File: src/rtl/spi_pkg.sv
`default_nettype none
// ============================================================================
// Module   : spi_pkg
// Brief    : Shared SPI constants, FSM state type and status bit layout.
// Revision : 1.0 - initial release
// ============================================================================
package spi_pkg;

    localparam int SPI_DW = 8;

    typedef enum logic [0:0] {
        ST_IDLE   = 1'b0,
        ST_ACTIVE = 1'b1
    } spi_state_t;

    // Status bit positions, identical to the master's SPISR register
    localparam int SR_RX_VALID = 0;
    localparam int SR_TX_FULL  = 1;
    localparam int SR_OVERRUN  = 2;
    localparam int SR_UNDERRUN = 3;
    localparam int SR_ABORT    = 4;
    localparam int SR_W        = 5;

    function automatic logic [SPI_DW-1:0] tx_reload(
        input logic              full,
        input logic [SPI_DW-1:0] hold,
        input logic [SPI_DW-1:0] fill
    );
        return full ? hold : fill;
    endfunction

endpackage
`default_nettype wire

File: src/rtl/spi_pin_sync.sv
`default_nettype none
// ============================================================================
// Module   : spi_pin_sync
// Brief    : Multi-stage pin synchroniser with single-cycle rise/fall pulses.
// Revision : 1.0 - initial release
// ============================================================================
module spi_pin_sync #(
    parameter int   STAGES    = 2,
    parameter logic RESET_VAL = 1'b0
) (
    input  logic clk,
    input  logic rst,
    input  logic din,
    output logic dout,
    output logic rise,
    output logic fall
);

    // STAGES must be at least 2 for metastability protection
    logic [STAGES-1:0] r_sync;
    logic              r_prev;

    always_ff @(posedge clk) begin
        if (rst) begin
            r_sync <= {STAGES{RESET_VAL}};
            r_prev <= RESET_VAL;
        end else begin
            r_sync <= {r_sync[STAGES-2:0], din};
            r_prev <= r_sync[STAGES-1];
        end
    end

    assign dout = r_sync[STAGES-1];
    assign rise = r_sync[STAGES-1] & ~r_prev;
    assign fall = ~r_sync[STAGES-1] & r_prev;

endmodule
`default_nettype wire

File: src/rtl/spi_slave.sv
`default_nettype none
// ============================================================================
// Module   : spi_slave
// Brief    : Mode-0 SPI target, oversampled pins, byte TX/RX holding regs.
// Revision : 1.0 - initial release
// ============================================================================
module spi_slave
    import spi_pkg::*;
#(
    parameter int                SYNC_STAGES = 2,
    parameter logic [SPI_DW-1:0] IDLE_FILL   = 8'hFF
) (
    input  logic              clk,
    input  logic              rst,
    input  logic              SPI_CLK,
    input  logic              SPI_nSS,
    input  logic              SPI_MOSI,
    output logic              SPI_MISO,
    output logic              SPI_MISO_OE,
    input  logic [SPI_DW-1:0] tx_data,
    input  logic              tx_wr,
    output logic              tx_full,
    output logic [SPI_DW-1:0] rx_data,
    output logic              rx_valid,
    input  logic              rx_rd,
    input  logic              clr_err,
    output logic              overrun,
    output logic              underrun,
    output logic              abort,
    output logic              busy,
    output logic              irq
);

    logic w_sck_level_unused;
    logic w_sck_rise;
    logic w_sck_fall;
    logic w_nss;
    logic w_nss_rise;
    logic w_nss_fall;
    logic w_mosi;
    logic w_mosi_rise_unused;
    logic w_mosi_fall_unused;

    spi_pin_sync #(.STAGES(SYNC_STAGES), .RESET_VAL(1'b0)) u_sync_sck (
        .clk  (clk),
        .rst  (rst),
        .din  (SPI_CLK),
        .dout (w_sck_level_unused),
        .rise (w_sck_rise),
        .fall (w_sck_fall)
    );

    spi_pin_sync #(.STAGES(SYNC_STAGES), .RESET_VAL(1'b1)) u_sync_nss (
        .clk  (clk),
        .rst  (rst),
        .din  (SPI_nSS),
        .dout (w_nss),
        .rise (w_nss_rise),
        .fall (w_nss_fall)
    );

    spi_pin_sync #(.STAGES(SYNC_STAGES), .RESET_VAL(1'b0)) u_sync_mosi (
        .clk  (clk),
        .rst  (rst),
        .din  (SPI_MOSI),
        .dout (w_mosi),
        .rise (w_mosi_rise_unused),
        .fall (w_mosi_fall_unused)
    );

    spi_state_t        r_state;
    spi_state_t        w_state_nxt;
    logic              w_enter;
    logic              w_leave;

    logic [2:0]        r_cnt;
    logic [SPI_DW-1:0] r_tx_sh;
    logic [SPI_DW-1:0] r_rx_sh;
    logic [SPI_DW-1:0] r_tx_hold;
    logic [SPI_DW-1:0] r_rx_data;
    logic [SR_W-1:0]   r_status;
    logic              r_busy;

    always_ff @(posedge clk) begin
        if (rst) begin
            r_state <= ST_IDLE;
        end else begin
            r_state <= w_state_nxt;
        end
    end

    always_comb begin
        w_state_nxt = r_state;
        w_enter     = 1'b0;
        w_leave     = 1'b0;
        case (r_state)
            ST_IDLE: begin
                if (w_nss_fall) begin
                    w_state_nxt = ST_ACTIVE;
                    w_enter     = 1'b1;
                end
            end
            ST_ACTIVE: begin
                if (w_nss_rise) begin
                    w_state_nxt = ST_IDLE;
                    w_leave     = 1'b1;
                end
            end
            default: w_state_nxt = ST_IDLE;
        endcase
    end

    // SCK edges are ignored outside a frame and in the cycle the frame closes
    logic              w_in_frame;
    logic              w_rise_act;
    logic              w_fall_act;
    logic              w_done;
    logic              w_load;
    logic              w_tx_take;
    logic [SPI_DW-1:0] w_rx_byte;

    assign w_in_frame = (r_state == ST_ACTIVE) && !w_leave;
    assign w_rise_act = w_in_frame && w_sck_rise;
    assign w_fall_act = w_in_frame && w_sck_fall;
    assign w_done     = w_rise_act && (r_cnt == 3'd7);
    assign w_load     = w_enter || w_done;
    assign w_rx_byte  = {r_rx_sh[SPI_DW-2:0], w_mosi};
    // A load frees the holding register in the same cycle, so a coincident write lands
    assign w_tx_take  = tx_wr && (!r_status[SR_TX_FULL] || w_load);

    always_ff @(posedge clk) begin
        if (rst) begin
            r_cnt     <= 3'd0;
            r_tx_sh   <= '0;
            r_rx_sh   <= '0;
            r_tx_hold <= '0;
            r_rx_data <= '0;
            r_status  <= '0;
            r_busy    <= 1'b0;
        end else begin
            if (w_tx_take) begin
                r_tx_hold              <= tx_data;
                r_status[SR_TX_FULL]   <= 1'b1;
            end else if (w_load) begin
                r_status[SR_TX_FULL]   <= 1'b0;
            end

            if (w_enter) begin
                r_cnt <= 3'd0;
            end else if (w_rise_act) begin
                r_cnt <= r_cnt + 3'd1;
            end

            if (w_load) begin
                r_tx_sh <= tx_reload(r_status[SR_TX_FULL], r_tx_hold, IDLE_FILL);
            end else if (w_fall_act && (r_cnt != 3'd0)) begin
                r_tx_sh <= {r_tx_sh[SPI_DW-2:0], 1'b0};
            end

            if (w_rise_act) begin
                r_rx_sh <= w_rx_byte;
            end

            if (w_done && (!r_status[SR_RX_VALID] || rx_rd)) begin
                r_rx_data             <= w_rx_byte;
                r_status[SR_RX_VALID] <= 1'b1;
            end else if (rx_rd) begin
                r_status[SR_RX_VALID] <= 1'b0;
            end

            // Sticky flags: a set event outranks a simultaneous clear
            r_status[SR_OVERRUN]  <= (w_done && r_status[SR_RX_VALID] && !rx_rd)
                                   | (r_status[SR_OVERRUN] & ~clr_err);
            r_status[SR_UNDERRUN] <= (w_load && !r_status[SR_TX_FULL])
                                   | (r_status[SR_UNDERRUN] & ~clr_err);
            r_status[SR_ABORT]    <= (w_leave && (r_cnt != 3'd0))
                                   | (r_status[SR_ABORT] & ~clr_err);

            r_busy <= ~w_nss;
        end
    end

    assign SPI_MISO    = (r_state == ST_ACTIVE) ? r_tx_sh[SPI_DW-1] : 1'b1;
    assign SPI_MISO_OE = (r_state == ST_ACTIVE);
    assign tx_full     = r_status[SR_TX_FULL];
    assign rx_data     = r_rx_data;
    assign rx_valid    = r_status[SR_RX_VALID];
    assign overrun     = r_status[SR_OVERRUN];
    assign underrun    = r_status[SR_UNDERRUN];
    assign abort       = r_status[SR_ABORT];
    assign busy        = r_busy;
    assign irq         = r_status[SR_RX_VALID] | r_status[SR_OVERRUN] | r_status[SR_ABORT];

endmodule
`default_nettype wire
File: config.mk
export PLATFORM = ihp-sg13g2
export DESIGN_NAME = spi_slave
export DESIGN_NICKNAME = d
export VERILOG_FILES = /design/src/rtl/spi_pkg.sv /design/src/rtl/spi_pin_sync.sv /design/src/rtl/spi_slave.sv
export SDC_FILE = /design/constraint.sdc
export NUM_CORES = 1
export LEC_CHECK = 0
export ABC_AREA = 0
export BUFFER_PORTS_ARGS = -buffer_cell sg13g2_buf_4
export CORE_ASPECT_RATIO = 0.75
export CORE_MARGIN = 17
export CORE_UTILIZATION = 45
export CTS_BUF_LIST = sg13g2_buf_8
export DETAILED_ROUTE_END_ITERATION = 16
export PLACE_DENSITY = 0.71
export SLEW_MARGIN = 30
export SYNTH_ARGS = -nofsm -noshare
export SYNTH_HDL_FRONTEND = slang
export SYNTH_SLANG_ARGS = --single-unit
File: constraint.sdc
create_clock -name clk -period 1.3 [get_ports clk]
set_input_delay 0.26 -clock clk [delete_from_list [all_inputs] [get_ports clk]]
set_output_delay 0.26 -clock clk [all_outputs]
set_load 0.01 [all_outputs]
After elaboration in Yosys (flattened, before gate mapping):

Cells that the tools add are included.
Widths: inputs -> output; s select.

* add/sub/neg operators: 1
* eq/ne operators: 1
* mux-type cells: 14
* bitwise operators: 18
* reduce and logical (&&, ||, !) cells: 23

Operators by type and width (number)
* $mux 8: 3
* $logic_and 1x1->1: 11
* $mux 1: 10
* $and 1x1->1: 7
* $not 1->1: 6
* $reduce_bool 2->1: 3
* $or 1x1->1: 5
* $logic_not 1->1: 4
* $add 3x1->3 const B: 1
* $eq 3x3->1 const B: 1
* $logic_or 1x1->1: 3
* $reduce_bool 3->1: 1
* $pmux 1 s2: 1
* $reduce_or 2->1: 1

* register bits after elaboration: 49
* bits of input ports: 16
* word-level logic and storage cells: 72

Longest topological paths before layout:

Gate-level depths: netlist of run 1.

* word-level depth: 12
* mapped depth: 5
* mapped depth without buffers: 4

Cells and area by module:

From an unflattened synthesis of run 1, not the netlist that was laid out.

* cells, all modules: 252
* area, all modules: 4301.9 µm²

Modules (own cells, without submodules)
* spi_slave: times used 1, cells each 225, area an instance 3681.3 µm², sequential area each 2008.5 µm²
* spi_pin_sync at u_sync_mosi ...: times used 2, cells each 9, area an instance 210.5 µm², sequential area each 147.0 µm²
* spi_pin_sync at u_sync_nss: times used 1, cells each 9, area an instance 199.6 µm², sequential area each 147.0 µm²

Worst setup path before layout of run 1:

No wires, ideal clock.

* path kind: reg-to-reg
* start point: register r_state (netlist: SPI_MISO_OE)
* end point: register r_tx_hold[4]
* arrival: 1.050 ns
* data required time: 1.178 ns
* setup slack: 0.129 ns
* stages on the path, launching flop included: 6
* path buffers: 1
* path through: dfrbpq_1 nand4_1 nand3b_1 buf_4 a21oi_2 mux2_1

* word-level cells in the longest chain between the ends: 8
* elaborated cells between the ends (all ways): 9
* classes of those cells: 2 x mux; 7 x reduce/logical

RTL lines
* from (decl): RTL line spi_slave.sv:71 `spi_state_t r_state;`
* from (signal assigned): RTL line spi_slave.sv:88 `r_state <= w_state_nxt;`
* $mux 1: RTL line spi_slave.sv:96 `case (r_state)`
* $logic_not 1->1: RTL line spi_slave.sv:122 `assign w_in_frame = (r_state == ST_ACTIVE) && !w_leave;`
* $logic_and 1x1->1: RTL line spi_slave.sv:122
* $logic_and 1x1->1: RTL line spi_slave.sv:123 `assign w_rise_act = w_in_frame && w_sck_rise;`
* $logic_and 1x1->1: RTL line spi_slave.sv:125 `assign w_done = w_rise_act && (r_cnt == 3'd7);`
* $logic_or 1x1->1 (*): RTL line spi_slave.sv:126 `assign w_load = w_enter || w_done;`
* $logic_or 1x1->1 (*): RTL line spi_slave.sv:129 `assign w_tx_take = tx_wr && (!r_status[SR_TX_FULL] || w_load);`
* $logic_and 1x1->1 (*): RTL line spi_slave.sv:129
* to (signal assigned): RTL line spi_slave.sv:142 `r_tx_hold <= tx_data;`
* to (decl): RTL line spi_slave.sv:79 `logic [SPI_DW-1:0] r_tx_hold;`

Every way passes the cells marked *; elsewhere a longest branch is shown, timed or not.
A chain may end at the register's enable or synchronous reset.

Worst setup path in the final report of run 1:

* start point: register r_cnt[1]
* end point: register r_tx_sh[4]

* word-level cells in the longest chain between the ends: 4
* elaborated cells between the ends (all ways): 7
* classes of those cells: 1 x eq/ne; 1 x mux; 5 x reduce/logical

RTL lines
* from (decl): RTL line spi_slave.sv:76 `logic [2:0] r_cnt;`
* from (signal assigned): RTL line spi_slave.sv:151 `r_cnt <= r_cnt + 3'd1;`
* $eq 3x3->1: RTL line spi_slave.sv:125
* $logic_and 1x1->1: RTL line spi_slave.sv:125
* $logic_or 1x1->1: RTL line spi_slave.sv:126
* $mux 8 / $reduce_bool 2->1 (equally long branches)
* to (signal assigned): RTL line spi_slave.sv:155 `r_tx_sh <= tx_reload(r_status[SR_TX_FULL], r_tx_hold, IDLE_FILL);`
* to (signal assigned): RTL line spi_slave.sv:157 `r_tx_sh <= {r_tx_sh[SPI_DW-2:0], 1'b0};`
* to (decl): RTL line spi_slave.sv:77 `logic [SPI_DW-1:0] r_tx_sh;`

Several ways; a longest one is shown, not always the timed one.

==> results of run 1 <==
## logic make-up after synthesis
logic type,synth area share [%]
simple gates,23.1
flops,56.7
mux,6.43
other cells,0.171
xor+xnor,0.686
compound gates,7.80
buf+inv,5.14
## layer usage
metal / track usage (%) / part of all wire, %
Metal5: 0 / 0
Metal3: 9.49 / 49
Metal2: 12.7 / 49
Metal4: 0 / 1.5
## worst max-delay path by stage
stage / depth (start not counted) / slack, ns / from / end
after global routing: 6 / -0.01 / r_cnt[1] / r_tx_sh[7]
after global placement: 5 / 0.09 / SPI_MISO_OE / r_cnt[2]
final: 6 / 0.13 / r_cnt[1] / r_tx_sh[4]
after floorplan: 5 / 0.13 / SPI_MISO_OE / r_tx_hold[4]
after CTS: 5 / 0.03 / SPI_MISO_OE / r_cnt[2]
after detailed placement: 5 / 0.04 / SPI_MISO_OE / r_cnt[2]
## Yosys cell counts, types with 2 or more instances
master and number:
mux2_1 15, nand2b_1 12, a21oi_1 21, o21ai_1 8
inv_1 14, nand4_1 9, nor3_1 4, buf_4 3
nand3b_1 2, xnor2_1 2, or2_1 2, buf_2 2
or3_1 2, nor2_1 12, nand2_1 18, dfrbpq_1 49
nor2b_1 33, a221oi_1 2, nand3_1 10, buf_1 9
## layout make-up
| class | instances | area [um^2] |
|---|---|---|
| Clock inverter | 7 | 38.1 |
| Multi-Input combinational cell | 159 | 1630 |
| Clock buffer | 9 | 212 |
| Sequential cell | 49 | 2400 |
| Tie cell | 49 | 356 |
| Fill cell | 470 | 3460 |
| Timing Repair Buffer | 56 | 671 |
| Inverter | 14 | 78.0 |
## registers in the layout, summed over array words and instances, names as in the netlist, 2 cells and up
name	count
r_cnt	3
r_rx_sh	7
r_status	5
r_tx_hold	8
r_tx_sh	8
rx_data	8
u_sync_mosi.r_sync	2
u_sync_nss.r_sync	2
u_sync_sck.r_sync	2
## stage by stage
step	power, W	setup slack, ns
detailed placement	0.00227	0.0444
finish	0.00315	0.131
global placement	0.00227	0.0870
global route	0.00325	-0.0102
CTS	0.00317	0.0280
floorplan	0.00221	0.129
## cell usage in the layout (no fill, tap or decap)
master    instances
nand3_1          10
mux2_1           15
nor2_1           12
nor2b_1          33
a22oi_1           1
o21ai_1           8
nand3b_1          2
xnor2_1           2
nand2_1          18
inv_2             1
nor3_1            3
a221oi_1          2
a21oi_1          21
tiehi            49
buf_4            32
or2_1             2
nor3_2            1
and2_1            1
buf_8            11
nand2b_1         12
a21oi_2           1
nand4_1           9
nor4_2            2
dfrbpq_1         49
and4_1            1
a21o_1            1
buf_1            22
or3_1             2
inv_1            20
## repair_timing
action / 4_1_cts / 5_1_grt
setup buffers: 0 / 1
resized for setup: 0 / 3
hold buffers: 0 / 0
endpoints found under the setup margin: 0 / 17
## power by group through the flow
| stage | Combinational [W] | Clock, W | Sequential, W |
|---|---|---|---|
| final | 0.000166 | 0.000892 | 0.00209 |
| after global placement | 0.000157 | 0 | 0.00211 |
| after floorplan | 0.000105 | 0 | 0.00211 |
| after detailed placement | 0.000159 | 0 | 0.00211 |
| after global routing | 0.000186 | 0.000966 | 0.00209 |
| after CTS | 0.000160 | 0.000915 | 0.00209 |
## worst max-delay path, cell delays in order, from the launching register on
cell	delay, ns
dfrbpq_1	0.22
nand4_1	0.22
nand3b_1	0.20
buf_1	0.12
buf_1	0.14
nand4_1	0.07
nand3_1	0.08
==> impl_metrics.env, run 1 <==
export IMPL_fin_area_um2=5380
export IMPL_hold_slack_ns=0.238
export IMPL_die_area_um2=17200
export IMPL_fp_dieH_um=118
export IMPL_synth_warnings=1
export IMPL_hold_path_end="u_sync_sck.r_sync[0]"
export IMPL_clockBufferDepth=2
export IMPL_hp_class="primary input to flop"
export IMPL_fmax_mhz=855
export IMPL_htree_num_levels=3
export IMPL_clock_latency_ns=0.17
export IMPL_synthCells=238
export IMPL_cts_buffers=9
export IMPL_tns_ns=0
export IMPL_clock_power_share_pct=28.3
export IMPL_pwr_share_seq_pct=66.4
export IMPL_tightest_slew_ns=0.229
export IMPL_wl_metal3_mm=3.16
export IMPL_period_minus_slack_ns=1.17
export IMPL_synth_seq_area_share_pct=56.7
export IMPL_critPathRequiredTime_ns=1.35
export IMPL_p_leak_nw=244
export IMPL_metal2_length_mm=3.17
export IMPL_layout_worst_path_cycle_share_pct=90.0
export IMPL_synth_top_area_share_pct=56.7
export IMPL_post_dp_hpwl_mm=5.08
export IMPL_via_per_inst=4.98
export IMPL_vias=1708
export IMPL_grt_pass1_wl_mm=10.7
export IMPL_switching_share_pct=14.6
export IMPL_r2r_end="r_tx_sh[4]"
export IMPL_dr_pass1_iters=4
export IMPL_r2r_cells=6
export IMPL_wl_per_cell_um=18.7
export IMPL_hold_depth=2
export IMPL_fp_dieW_um=146
export IMPL_synth_flop_cell="dfrbpq_1"
export IMPL_final_cells=343
export IMPL_cts_tree="built"
export IMPL_cp_max_fo=7
export IMPL_max_cap_violations=0
export IMPL_yosysUniqueCellTypes=29
export IMPL_end_kind="flop"
export IMPL_metal4WireLength_um=94
export IMPL_p_per_area_nw_per_um2=585
export IMPL_vdd_ir_drop_max_mv=7.34
export IMPL_utilization_pct=60.9
export IMPL_grt_start_max_net_pins=9
export IMPL_clk_pin_slew_worst_paths_ns=0.03
export IMPL_maxSlewHeadroom_pct=90.9
export IMPL_power_switching_w=0.000458
export IMPL_cts_root_buf="buf_8"
export IMPL_worst_r2r_startpoint="r_cnt[1]"
export IMPL_n_antenna_cell=0
export IMPL_timing_critical_path_from_type="flop"
export IMPL_nets=354
export IMPL_grt_overflow=0
export IMPL_yosys_area_top_type="dfrbpq_1"
export IMPL_ys_top_cells_by_area="dfrbpq_1, nor2b_1, mux2_1, a21oi_1, nand2_1"
export IMPL_placedCellCount=326
export IMPL_route_antenna_remaining_nets=0
export IMPL_synthesis_area_um2=4230
export IMPL_place_area_um2=5090
export IMPL_gp_congestion=0.483
export IMPL_status="finished clean"
export IMPL_finalSetupViolCount=0
export IMPL_nWellTaps=0
export IMPL_hp_start="SPI_CLK"
export IMPL_drv_fanout=0
export IMPL_synth_seq_cells=49
export IMPL_final_setup_skew_ns=0.00210
export IMPL_arrival_ns=1.22
export IMPL_drcViolationCount=0
export IMPL_initial_utilization_pct=47.9
export IMPL_finalHoldViolCount=0
export IMPL_drive_above_1_share_pct=14.0
export IMPL_portBuffers=32
export IMPL_combPwrFrac_pct=5.3
export IMPL_slew_violations=0
export IMPL_area_delta_synth_final_pct=27.1
export IMPL_avgSynthCellArea_um2=17.8
export IMPL_grt_pass1_vias=1844
export IMPL_crit_type="flop to flop"
export IMPL_antenna_found_initial=0
export IMPL_core_area_um2=8840
export IMPL_clkSinkCount=49
export IMPL_wl_mm=6.42
export IMPL_track_usage_pct=5.46
export IMPL_ios=33
export IMPL_p_int_w=0.00269
export IMPL_drtIter0Drc=54
export IMPL_reg2reg_slack_ns=0.13
export IMPL_num_rows=21
Power figures use the tool's default switching activity.
==> inputs of run 2 (changes only) <==
--- a/config.mk
+++ b/config.mk
@@ -6,13 +6,13 @@
 export NUM_CORES = 1
 export LEC_CHECK = 0
 export ABC_AREA = 0
-export BUFFER_PORTS_ARGS = -buffer_cell sg13g2_buf_4
 export CORE_ASPECT_RATIO = 0.75
 export CORE_MARGIN = 17
 export CORE_UTILIZATION = 45
 export CTS_BUF_LIST = sg13g2_buf_8
 export DETAILED_ROUTE_END_ITERATION = 16
-export PLACE_DENSITY = 0.71
+export DONT_BUFFER_PORTS = 1
+export PLACE_DENSITY = 0.67
 export SLEW_MARGIN = 30
 export SYNTH_ARGS = -nofsm -noshare
 export SYNTH_HDL_FRONTEND = slang
==> impl_metrics.env, run 2 (same netlist as run 1, synthesis figures left out) <==
export IMPL_final_cells=298
export IMPL_fp_dieH_um=118
export IMPL_r2r_end="r_tx_hold[6]"
export IMPL_clockBufferDepth=2
export IMPL_via_per_inst=5.29
export IMPL_layout_worst_path_cycle_share_pct=91.6
export IMPL_drcViolationCount=0
export IMPL_portBuffers=0
export IMPL_tns_ns=0
export IMPL_maxSlewHeadroom_pct=87.5
export IMPL_r2r_cells=4
export IMPL_period_minus_slack_ns=1.19
export IMPL_utilization_pct=54.1
export IMPL_crit_type="flop to flop"
export IMPL_drtIter0Drc=44
export IMPL_metal4WireLength_um=49
export IMPL_arrival_ns=1.24
export IMPL_fmax_mhz=840
export IMPL_grt_pass1_vias=1663
export IMPL_cp_max_fo=8
export IMPL_route_antenna_remaining_nets=0
export IMPL_clkSinkCount=49
export IMPL_wl_metal3_mm=3.12
export IMPL_vdd_ir_drop_max_mv=9.11
export IMPL_hp_class="primary input to flop"
export IMPL_final_cell_mix="dfrbpq_1, tiehi, nor2b_1, inv_1, a21oi_1"
export IMPL_cts_tree="built"
export IMPL_clk_pin_slew_worst_paths_ns=0.03
export IMPL_finalSetupViolCount=0
export IMPL_worst_r2r_startpoint="r_cnt[1]"
export IMPL_hold_depth=1
export IMPL_fin_area_um2=4780
export IMPL_cts_buffers=9
export IMPL_antenna_found_initial=0
export IMPL_clock_latency_ns=0.17
export IMPL_hold_slack_ns=0.141
export IMPL_fp_dieW_um=146
export IMPL_vias=1575
export IMPL_grt_pass1_wl_mm=10.0
export IMPL_cts_setup_buffers=0
export IMPL_status="finished clean"
export IMPL_rsz0062_at_grt="no"
export IMPL_final_setup_skew_ns=0.00203
export IMPL_hp_start="rst"
export IMPL_hold_path_end="r_status[3]"
export IMPL_place_area_um2=4520
export IMPL_dr_pass1_iters=4
export IMPL_wl_mm=6.15
export IMPL_area_delta_synth_final_pct=12.9
export IMPL_nFillCells=501
export IMPL_p_leak_nw=270
export IMPL_grt_start_max_net_pins=65
export IMPL_core_area_um2=8840
export IMPL_track_usage_pct=5.29
export IMPL_placedCellCount=282
export IMPL_die_area_um2=17200
export IMPL_end_kind="flop"
export IMPL_slew_violations=0
export IMPL_n_antenna_cell=0
export IMPL_nets=309
export IMPL_post_dp_hpwl_mm=4.51
export IMPL_wl_per_cell_um=20.6
export IMPL_timing_critical_path_from_type="flop"
export IMPL_critPathRequiredTime_ns=1.35
export IMPL_nWellTaps=0
export IMPL_tightest_slew_ns=0.313
export IMPL_gp_congestion=0.483
export IMPL_initial_utilization_pct=47.9
export IMPL_routed_top_layer="Metal5"
export IMPL_ios=33
export IMPL_cts_root_buf="buf_8"
export IMPL_metal2_length_mm=2.98
export IMPL_finalHoldViolCount=0
export IMPL_max_cap_violations=0
export IMPL_p_per_area_nw_per_um2=647
export IMPL_drive_above_1_share_pct=4.70
export IMPL_htree_num_levels=3
export IMPL_reg2reg_slack_ns=0.11
export IMPL_drv_fanout=0
export IMPL_num_rows=21
export IMPL_grt_overflow=0
-- run 2: changes by cell type in the layout (fill, tap and decap cells not counted), moves of 2 or more --
cell	previous run	this run
buf_4	32	0
buf_8	11	9
buf_1	22	9
buf_2	0	2
-- run 2: worst max path at each step --
stage                      start            to  cells after the start
6_report                r_cnt[1]  r_tx_hold[6]                      4
3_3_place_gp            r_cnt[1]   r_status[3]                      6
2_1_floorplan        SPI_MISO_OE  r_tx_hold[4]                      5
3_5_place_dp            r_cnt[1]   r_status[3]                      6
4_1_cts                 r_cnt[1]   r_status[3]                      6
5_1_grt        u_sync_nss.r_prev  r_tx_hold[1]                      4
-- run 2: worst max-delay path, cell delays in order, from the launching register on --
cell      delay, ns
dfrbpq_1       0.23
nand4_1        0.14
nand3b_1       0.21
a21oi_2        0.26
mux2_1         0.22
-- run 2: repair_timing --
item	4_1_cts	5_1_grt
resized for setup	0	2
endpoints found under the setup margin	0	2
endpoints found under the hold margin	0	0
hold buffers	0	0
-- run 2: layer usage --
layer	global-route usage, %	vias up
Metal3	9.65	14
Metal4	0	2
Metal1	-	899
Metal5	0	-
Metal2	11.7	660
-- run 2: final cells by class --
cell class | count | area (um^2) | share of cell area (%)
Clock buffer | 9 | 212 | 4.44
Clock inverter | 7 | 38.1 | 0.797
Inverter | 14 | 76.2 | 1.59
Multi-Input combinational cell | 159 | 1610 | 33.8
Sequential cell | 49 | 2400 | 50.2
Tie cell | 49 | 356 | 7.44
Timing Repair Buffer | 11 | 83.5 | 1.75
-- run 2: where the power goes --
part / total [W] / internal [W] / switching (W)
sequential: 0.00209 / 0.00208 / 0.00000976
combinational: 0.000107 / 0.0000470 / 0.0000603
clock: 0.000894 / 0.000525 / 0.000368
-- run 2: through the flow --
stage                     worst slack (ns)  total power [W]
after floorplan                      0.129          0.00221
after global placement               0.136          0.00221
after detailed placement             0.105          0.00222
after CTS                           0.0902          0.00312
after global routing                0.0404          0.00321
final                                0.109          0.00309
==> inputs of run 3 (changes only) <==
--- a/config.mk
+++ b/config.mk
@@ -12,7 +12,7 @@
 export CTS_BUF_LIST = sg13g2_buf_8
 export DETAILED_ROUTE_END_ITERATION = 16
 export DONT_BUFFER_PORTS = 1
-export PLACE_DENSITY = 0.67
+export PLACE_DENSITY = 0.73
 export SLEW_MARGIN = 30
 export SYNTH_ARGS = -nofsm -noshare
 export SYNTH_HDL_FRONTEND = slang
==> impl_metrics.env, run 3 (same netlist as run 1, synthesis figures left out) <==
export IMPL_status="finished clean"
export IMPL_area_delta_synth_final_pct=13.6
export IMPL_final_cells=299
export IMPL_clk_pin_slew_worst_paths_ns=0.03
export IMPL_layout_worst_path_cycle_share_pct=90.5
export IMPL_p_int_w=0.00266
export IMPL_fmax_mhz=850
export IMPL_htree_num_levels=3
export IMPL_drv_fanout=0
export IMPL_total_power_w=0.00311
export IMPL_finalHoldViolCount=0
export IMPL_drtIter0Drc=58
export IMPL_route_antenna_remaining_nets=0
export IMPL_clockBufferDepth=2
export IMPL_track_usage_pct=5.27
export IMPL_cts_tree="built"
export IMPL_pwr_share_seq_pct=67.3
export IMPL_slew_violations=0
export IMPL_placedCellCount=282
export IMPL_wl_mm=6.18
export IMPL_final_setup_skew_ns=0.00244
export IMPL_gr_usage_metal4_pct=0
export IMPL_grt_pass1_vias=1765
export IMPL_dr_pass1_iters=4
export IMPL_core_area_um2=8840
export IMPL_critPathRequiredTime_ns=1.35
export IMPL_tns_ns=0
export IMPL_period_minus_slack_ns=1.18
export IMPL_grt_start_max_net_pins=65
export IMPL_hp_class="primary input to flop"
export IMPL_fp_dieW_um=146
export IMPL_rsz0062_at_grt="no"
export IMPL_crit_path_top_delay_cell="nor3_1"
export IMPL_ios=33
export IMPL_end_kind="flop"
export IMPL_die_area_um2=17200
export IMPL_combPwrFrac_pct=3.7
export IMPL_post_cts_resized=0
export IMPL_tightest_slew_ns=0.338
export IMPL_nets=310
export IMPL_grt_pass1_wl_mm=10.1
export IMPL_grt_use_metal3_pct=9.63
export IMPL_maxSlewHeadroom_pct=86.5
export IMPL_post_dp_hpwl_mm=4.54
export IMPL_drcViolationCount=0
export IMPL_nWellTaps=0
export IMPL_clkSinkCount=49
export IMPL_p_leak_nw=275
export IMPL_n_antenna_cell=0
export IMPL_cp_max_fo=7
export IMPL_vias=1584
export IMPL_grt_busiest_layer="Metal2"
export IMPL_fp_dieH_um=118
export IMPL_cp_cell_sequence="nand4_1 -> nor3_1 -> buf_8 -> o21ai_1 -> nand3_1"
export IMPL_p_per_area_nw_per_um2=646
export IMPL_wl_per_cell_um=20.7
export IMPL_final_cell_mix="dfrbpq_1, tiehi, nor2b_1, inv_1, a21oi_1"
export IMPL_cts_root_buf="buf_8"
export IMPL_antenna_found_initial=0
export IMPL_arrival_ns=1.23
export IMPL_timing_critical_path_from_type="flop"
export IMPL_grt_overflow=0
export IMPL_via_per_inst=5.30
export IMPL_finalSetupViolCount=0
export IMPL_gp_congestion=0.475
export IMPL_metal2_usage_pct=11.7
export IMPL_max_cap_violations=0
export IMPL_drive_above_1_share_pct=4.35
export IMPL_max_stage_delay_ns=0.33
export IMPL_clock_power_share_pct=29.0
export IMPL_hold_buffers=0
export IMPL_power_switching_w=0.000449
export IMPL_initial_utilization_pct=47.9
export IMPL_num_rows=21
export IMPL_clock_latency_ns=0.17
export IMPL_portBuffers=0
export IMPL_cts_buffers=9
export IMPL_switching_share_pct=14.4
export IMPL_fin_area_um2=4810
export IMPL_place_area_um2=4540
export IMPL_crit_type="flop to flop"
export IMPL_vdd_ir_drop_max_mv=5.89
==> run 3: cell types whose count changed in the layout (fill, tap and decap cells not counted) <==
cell,delta
buf_8,+2
nor3_1,+1
buf_2,-2
buf_1,+1
nor3_2,-1
==> run 3: cell type report <==
type                       instances  area [um^2]
clock buffer                       9          212
sequential                        49         2400
timing repair buffer              12          120
multi-input combinational        159         1610
clock inverter                     7         38.1
inverter                          14         76.2
fill                             472         4030
tie                               49          356
==> run 3: metrics by stage <==
stage / worst slack (ns) / util (%) / hold WS (ns)
4_1_cts: 0.0778 / 54.1 / 0.153
3_3_place_gp: 0.115 / 51.3 / 0.249
3_5_place_dp: 0.0868 / 51.3 / 0.250
2_1_floorplan: 0.129 / - / 0.246
5_1_grt: 0.0172 / 54.4 / 0.147
6_report: 0.123 / 54.4 / 0.143
==> run 3: per-layer routing <==
| metal | wire length (um) | share of wire, % |
|---|---|---|
| Metal3 | 3120 | 51 |
| Metal4 | 38 | 0.62 |
| Metal2 | 3020 | 49 |
| Metal5 | 0 | 0 |
==> run 3: power groups by stage <==
stage	Clock [W]	Sequential [W]	Combinational (W)
after floorplan	0	0.00211	0.000105
after global placement	0	0.00211	0.000106
after detailed placement	0	0.00211	0.000107
after CTS	0.000921	0.00209	0.000108
after global routing	0.000990	0.00209	0.000128
final	0.000903	0.00209	0.000114
==> run 3: repair_timing <==
action	4_1_cts	5_1_grt
setup buffers	0	1
endpoints found under the hold margin	0	0
setup endpoints to repair	0	8
==> run 3: worst max-delay path, delay by kind of cell (launching register included) <==
kind                   cells  cell delay, ns
DFF                        1            0.22
AOI/OAI and AO/OA          1            0.08
buffers and inverters      1            0.17
and+or+nand+nor            3            0.58
==> run 3: final timing paths <==
path | from | end | slack, ns | cells past startpoint
max reg2reg | r_cnt[1] | r_tx_sh[4] | 0.12 | 5
min reg2reg | u_sync_mosi.r_sync[0] | u_sync_mosi.r_sync[1] | 0.25 | 1
max | r_cnt[1] | r_tx_sh[4] | 0.12 | 5
min | rst | r_status[4] | 0.14 | 1
